==> src/rtl/prio_encoder_q_if.sv <==
// Request/handshake bundle for prio_encoder_q.
// The master side is the encoder: it takes in request lines and the consumer's
// ready, and presents the encoded index.
interface prio_encoder_q_if #(
    parameter int unsigned N = 4,
    parameter int unsigned W = 2
);
    logic [N-1:0] req;
    logic         ready;
    logic         clr_ovr;
    logic [W-1:0] idx;
    logic         valid;
    logic [N-1:0] pending;
    logic         overrun;

    modport master (
        input  req,
        input  ready,
        input  clr_ovr,
        output idx,
        output valid,
        output pending,
        output overrun
    );

    modport slave (
        output req,
        output ready,
        output clr_ovr,
        input  idx,
        input  valid,
        input  pending,
        input  overrun
    );
endinterface

==> src/rtl/prio_encoder_q.sv <==
// Sequential N-to-log2(N) priority encoder.
// Request pulses are captured into sticky pending bits. The highest-index pending
// bit is presented as a binary index over valid/ready, and its pending bit is
// cleared when the consumer accepts it.
module prio_encoder_q #(
    parameter int unsigned N = 4,
    parameter int unsigned W = 2
) (
    input  logic                  clk,
    input  logic                  rst_n,
    prio_encoder_q_if.master      bus
);

    localparam logic [0:0] StIdle    = 1'b0;
    localparam logic [0:0] StPresent = 1'b1;

    logic [0:0]   state_q, state_d;
    logic [W-1:0] idx_q, idx_d;
    logic [N-1:0] pending_q, pending_d;
    logic         overrun_q, overrun_d;

    logic         valid;
    logic         accept;
    logic [N-1:0] accept_mask;
    logic [N-1:0] rem;
    logic         ovr_set;

    // Index of the highest set bit; callers never pass zero.
    function automatic logic [W-1:0] enc(input logic [N-1:0] v);
        logic [W-1:0] r;
        r = '0;
        for (int i = 0; i < int'(N); i++) begin
            if (v[i]) begin
                r = W'(i);
            end
        end
        return r;
    endfunction

    assign valid = (state_q == StPresent);

    // Accept decode: one-hot of the presented index during a handshake.
    always_comb begin
        accept      = valid && bus.ready;
        accept_mask = '0;
        for (int i = 0; i < int'(N); i++) begin
            accept_mask[i] = accept && (idx_q == W'(i));
        end
        rem = pending_q & ~accept_mask;
    end

    // Pending and overrun next state; a same-cycle request re-arms the accepted bit.
    always_comb begin
        pending_d = rem | bus.req;
        ovr_set   = |(bus.req & rem);
        overrun_d = overrun_q;
        if (ovr_set) begin
            overrun_d = 1'b1;
        end else if (bus.clr_ovr) begin
            overrun_d = 1'b0;
        end
    end

    // Presentation FSM; decisions use the registered pending vector only, so a
    // higher-priority request cannot disturb an index already on the bus.
    always_comb begin
        state_d = state_q;
        idx_d   = idx_q;
        case (state_q)
            StIdle: begin
                if (|pending_q) begin
                    idx_d   = enc(pending_q);
                    state_d = StPresent;
                end
            end
            StPresent: begin
                if (accept) begin
                    if (|rem) begin
                        idx_d = enc(rem);
                    end else begin
                        state_d = StIdle;
                    end
                end
            end
            default: begin
                state_d = StIdle;
            end
        endcase
    end

    // State registers with synchronous active-low reset.
    always_ff @(posedge clk) begin
        if (!rst_n) begin
            state_q   <= StIdle;
            idx_q     <= '0;
            pending_q <= '0;
            overrun_q <= 1'b0;
        end else begin
            state_q   <= state_d;
            idx_q     <= idx_d;
            pending_q <= pending_d;
            overrun_q <= overrun_d;
        end
    end

    assign bus.idx     = idx_q;
    assign bus.valid   = valid;
    assign bus.pending = pending_q;
    assign bus.overrun = overrun_q;

endmodule

==> src/flat_wrapper.sv <==
// flat-port wrapper written by rule: the top's interface ports become plain ports
module prio_encoder_q_flat 
#(
    parameter int unsigned N = 4,
    parameter int unsigned W = 2
)
  (clk, rst_n, bus_req, bus_ready, bus_clr_ovr, bus_idx, bus_valid, bus_pending, bus_overrun);
  prio_encoder_q_if #(.N(N), .W(W)) bus_i ();
  input  logic clk;
  input  logic rst_n;
  input wire logic [$bits(bus_i.req)-1:0] bus_req;
  input wire logic [$bits(bus_i.ready)-1:0] bus_ready;
  input wire logic [$bits(bus_i.clr_ovr)-1:0] bus_clr_ovr;
  output wire logic [$bits(bus_i.idx)-1:0] bus_idx;
  output wire logic [$bits(bus_i.valid)-1:0] bus_valid;
  output wire logic [$bits(bus_i.pending)-1:0] bus_pending;
  output wire logic [$bits(bus_i.overrun)-1:0] bus_overrun;
  assign bus_i.req = bus_req;
  assign bus_i.ready = bus_ready;
  assign bus_i.clr_ovr = bus_clr_ovr;
  assign bus_idx = bus_i.idx;
  assign bus_valid = bus_i.valid;
  assign bus_pending = bus_i.pending;
  assign bus_overrun = bus_i.overrun;
  prio_encoder_q #(.N(N), .W(W)) u_core (.clk(clk), .rst_n(rst_n), .bus(bus_i));
endmodule
==> config.mk <==
export PLATFORM = asap7
export DESIGN_NAME = prio_encoder_q_flat
export DESIGN_NICKNAME = d
export VERILOG_FILES = /design/src/rtl/prio_encoder_q_if.sv /design/src/rtl/prio_encoder_q.sv /design/src/flat_wrapper.sv
export SDC_FILE = /design/constraint.sdc
export NUM_CORES = 1
export LEC_CHECK = 0
export ABC_CLOCK_PERIOD_IN_PS = 180
export BUFFER_PORTS_ARGS = -buffer_cell BUFx2_ASAP7_75t_R
export CAP_MARGIN = 20
export CORE_AREA = 1 1 5.1 5.3
export CORNER = BC
export DETAILED_ROUTE_END_ITERATION = 12
export DIE_AREA = 0 0 6.1 6.3
export PLACE_DENSITY = 0.67
export SLEW_MARGIN = 10
export SYNTH_ARGS = -nofsm -noshare
export SYNTH_HDL_FRONTEND = slang
export SYNTH_SLANG_ARGS = --single-unit
export TNS_END_PERCENT = 100
==> constraint.sdc <==
# times in ps, capacitances in fF
create_clock -name clk -period 180 [get_ports clk]
set_input_delay 9 -clock clk [delete_from_list [all_inputs] [get_ports clk]]
set_output_delay 9 -clock clk [all_outputs]
set_load 1 [all_outputs]
After elaboration in Yosys (flattened, before gate mapping)
Cells that the tools add are included.
{"block": "word_totals", "out_inout_bits": 8, "regBits": 8, "input_bits": 8, "elab_cells": 42}
{"block": "op_classes", "n_eq_ne": 6, "reduce_logical": 11, "n_mux": 16, "bitwise": 5}
{"op": "2-bit two-way mux", "n": 7}
{"op": "4-bit OR reduction", "n": 3}
{"op": "4-bit AND", "n": 2}
{"op": "1-bit two-way mux", "n": 7}
{"op": "1-bit logical AND", "n": 5}
{"op": "2-bit equality test, second input constant", "n": 2}
{"op": "2-bit != test, second input constant", "n": 2}
{"op": "4-bit inverter", "n": 1}
{"op": "4-bit OR", "n": 1}
{"op": "2-bit one-hot mux with 2 select lines", "n": 1}
{"op": "3-bit AND reduction", "n": 1}
{"op": "2-bit by 1-bit equality test with 1-bit output, second input constant", "n": 1}
{"op": "2-bit zero test", "n": 1}
{"op": "2-bit by 1-bit != test with 1-bit output, second input constant", "n": 1}
{"op": "1-bit one-hot mux with 2 select lines", "n": 1}
{"op": "2-bit nonzero test", "n": 1}
{"op": "1-bit inverter", "n": 1}

Depth between registers and ports, before layout
{"block": "logic_depth", "word_depth": 10, "ltp_mapped": 5, "mapped_depth_nobuf": 5}

Least setup slack after synthesis
No wires, ideal clock.
{"block": "synth_path", "path_kind": "register to register", "startpoint": "register u_core.idx_q[0] (netlist: u_core.bus.idx[0])", "endpoint": "register u_core.idx_q[0] (netlist: u_core.bus.idx[0])", "period_less_slack_ps": 171.5, "required_time_ps": 169.9, "setup_slack_ps": 8.5, "setup_ps": 10.1, "arrival_ps": 161.4, "n_path_buf": 0, "path_stages_with_launch": 6, "path_cell_list": "DFFHQNx1 > OR2x2 > OA21x2 > OA211x2 > OR4x1 > OA211x2"}
{"block": "synth_between", "elab_chain_cells": 10, "word_cells_on_any_way": 19, "cone_classes": "eq/ne: 4; mux: 6; bitwise: 2; reduce/logical: 7"}
{"element": "start, declared", "line_no": "prio_encoder_q.sv:18", "text": "logic [W-1:0] idx_q, idx_d;"}
{"element": "start signal, assigned", "line_no": "prio_encoder_q.sv:100", "text": "idx_q <= idx_d;"}
{"element": "2-bit by 1-bit equality test with 1-bit output", "line_no": "prio_encoder_q.sv:47", "text": "accept_mask[i] = accept && (idx_q == W'(i));"}
{"element": "1-bit logical AND", "line_no": "prio_encoder_q.sv:47"}
{"element": "4-bit inverter *", "line_no": "prio_encoder_q.sv:49", "text": "rem = pending_q & ~accept_mask;"}
{"element": "4-bit AND *", "line_no": "prio_encoder_q.sv:49"}
{"element": "1-bit two-way mux", "line_no": "prio_encoder_q.sv:33", "text": "if (v[i]) begin"}
{"element": "2-bit two-way mux (2 in series)", "line_no": "prio_encoder_q.sv:33"}
{"element": "2-bit two-way mux", "line_no": "prio_encoder_q.sv:78", "text": "if (|rem) begin"}
{"element": "2-bit two-way mux", "line_no": "prio_encoder_q.sv:77", "text": "if (accept) begin"}
{"element": "2-bit one-hot mux with 2 select lines", "line_no": "prio_encoder_q.sv:69", "text": "case (state_q)"}
Mark *: on every way between the ends. The rest lies on a longest branch, timed or not. The select of a mux whose other input is x is not followed.
A chain may end at the register's enable or synchronous reset.

Final worst setup path
Ends and elaborated chain as after synthesis.

==> results.md <==
- Placer Congestion: 0.483
- Avg Inst Size Synth: ~0.12 um2
- Via count: 588
- Final min period: roughly 170 ps
- Crit path kind: flop to flop
- CP required: just over 200 ps
- GRT overflow: 0
- Total clock sinks: 8
- Period utilisation layout: 0.924
- Fillers: 96
- Synth area leaders: DFFHQNx1 36%, OA21x2 16%, OA211x2 7.2%
- Worst R2R Path Depth: 5
- Avg WL per Cell: 1.25 um
- Max Cap Viol: 0
- Worst Hold Class: primary input to flop
- HP Start: rst_n
- Share of cells above drive strength 1: 0.579
- Die area: approximately 38 um2
- Worst hold stages: 2
- Post CTS Setup Buffer Count: 0
- Cell area after synthesis: about 6.5 um2
- Data arrival, critical path: approximately 190 ps
- CTS max path bufs: 2
- Number of buffers created by CTS: 3
- Worst-Skew Late Latency: around 27 ps
- Worst Hold End: u_core.bus.pending[0]$_SDFF_PN0_
- Die W: around 6 um
- Final non-filler cell total: between 100 and 150
- Headroom to the max-slew limit: 0.885
- Setup TNS Final: 0 ps
- Avg Vias per Cell: between 5 and 6
- First-pass GRT wire length: 218 um
- Type of origin of the critical path: flop
- Final Max Slew Viols: 0
- CORE AREA: 16.4 um2
- Top Ports: 16
- Yosys reg bits: 8
- Final number of setup-violating endpoints: 0
- Largest net degree at the start of global routing: 10
- CP max FO: 5
- DRC: 0
- Hold-fix buffers at CTS: 4
- Distinct cells, synth: 19
- Initial Util: 0.397
- Reg2reg setup slack: 14 ps
- Leak: approximately 0.0048 uW
- Synth Warn #: 1
- 1st-pass router iterations: 2
- Max VDD drop: 4.83 mV
- Power Dens Cells: roughly 20000 nW/um2
- Layout area overhead: 39.6%
- Rows: 15
- Skew final: approximately 1.2 ps
- Nets@finish: 86
- Post-DP HPWL: between 100 and 150 um
- Top cell type's share of synthesized area: 0.358
- Outcome: completed
- Drt total wl: about 130 um
- CTS-repair resized insts: 0
- Clock root cell: BUFx2
- Worst R2R End: u_core.bus.idx[0]$_SDFFE_PN0P_
- Syn Inst Count: 53
- CTS tree: built
- Setup crit end kind: flop
- Transition time of the tightest slew-check pin: 36.8 ps
- Reg-to-Reg Start: u_core.bus.idx[0]$_SDFFE_PN0P_
- Register area share after synthesis: 0.358
- Antenna diode count: 0
- Total GRT Usage: 0.0464
- Port Buf Inserts: 15
- RSZ-0062 raised after global routing: false
- Yosys top cell by area: DFFHQNx1
- # placed instances: 99
- Clock transition at path regs: approximately 11 ps
- Max Fclk: approximately 6000 MHz
- DR iter-0 viols: 6
- Detail Route Antenna Nets: 0
- Area of the multi-input gates: about 3.6 um2
- Synthesized Nets: 61
- H-tree levels: 1
- Die height: 6.30 um
- Vias in the first global route: between 500 and 600
- Sequential cell area: roughly 2.3 um2
- Final Hold Vio Count: 0
cell type report:
| type | instances | share of cell area |
|---|---|---|
| Inverter | 12 | 0.0609 |
| Multi-Input combinational cell | 32 | 0.391 |
| Clock buffer | 3 | 0.0240 |
| Timing Repair Buffer | 21 | 0.171 |
| Tap cell | 30 | 0.0962 |
| Sequential cell | 8 | 0.256 |
registers in the layout, indices dropped and copies added, names as in the netlist:
signal and flops:
u_core.bus.idx 2, u_core.bus.pending 4, u_core.bus.overrun 1, u_core.bus.valid 1
cell usage in the layout (no fill, tap or decap), types with 2 or more instances in the layout:
cell type / Yosys / final
BUFx2: 1 / 22
INVx1: 10 / 10
OA21x2: 10 / 10
BUFx3: 0 / 2
OR5x1: 2 / 2
INVx2: 2 / 2
OA211x2: 4 / 4
NAND2x1: 4 / 4
OAI21x1: 2 / 2
DFFHQNx1: 8 / 8
report_power, final:
part | total, uW | internal, uW | switching (uW)
registers | 81.6 | 74.5 | 7.01
logic | 58.6 | 32.4 | 26.2
clock network | 44.8 | 22.3 | 22.5
total | 185 | 129 | 55.7
through the flow:
| step | worst slack (ps) | cell area (um2) | total power (uW) | hold slack (ps) | utilization |
|---|---|---|---|---|---|
| 6_report | 13.6 | 9.10 | 185 | 3.28 | 0.555 |
| 5_1_grt | 10.9 | 9.10 | 191 | 3.59 | 0.555 |
| 4_1_cts | 14.1 | 9.10 | 186 | 2.65 | 0.555 |
| 3_5_place_dp | 8.49 | 8.59 | 140 | 26.9 | 0.524 |
| 3_3_place_gp | 9.46 | 8.59 | 140 | 26.9 | 0.524 |
| 2_1_floorplan | 8.52 | 6.52 | 123 | 14.6 | - |
logic make-up after synthesis:
group           synth area share
compound gates             0.358
buf+inv                   0.0962
simple gates               0.188
flops                      0.358
routing by layer:
layer,track usage,vias to the layer above,routed length [um]
M7,0,-,0
M6,0,0,0
M5,0.0218,0,5
M4,0.0310,8,19
M3,0.0830,47,60
M2,0.0943,300,47
M1,-,233,-
synthesized netlist by cell type:
cell type	count
AND4x1	1
AO21x1	1
AO222x2	1
AO22x1	1
BUFx2	1
DFFHQNx1	8
INVx1	10
INVx2	2
NAND2x1	4
NOR2x1	1
NOR3x1	1
OA211x2	4
OA21x2	10
OA31x2	1
OAI21x1	2
OR2x2	1
OR3x2	1
OR4x1	1
OR5x1	2
worst max path at each step:
stage	startpoint	endpoint	depth (start not counted)
floorplan	u_core.bus.idx[0]$_SDFFE_PN0P_	u_core.bus.idx[0]$_SDFFE_PN0P_	5
global placement	u_core.bus.idx[0]$_SDFFE_PN0P_	u_core.bus.idx[0]$_SDFFE_PN0P_	5
detailed placement	u_core.bus.idx[0]$_SDFFE_PN0P_	u_core.bus.idx[0]$_SDFFE_PN0P_	5
CTS	u_core.bus.idx[0]$_SDFFE_PN0P_	u_core.bus.idx[0]$_SDFFE_PN0P_	5
global route	u_core.bus.idx[0]$_SDFFE_PN0P_	u_core.bus.idx[0]$_SDFFE_PN0P_	5
finish	u_core.bus.idx[0]$_SDFFE_PN0P_	u_core.bus.idx[0]$_SDFFE_PN0P_	5
worst max-delay path: stages, from the launching register on:
cell and delay (ps):
DFFHQNx1 49, OR2x2 23, OA21x2 17, OA211x2 26
OR4x1 25, OA211x2 25
No activity file was read; power rests on OpenSTA's default activity.
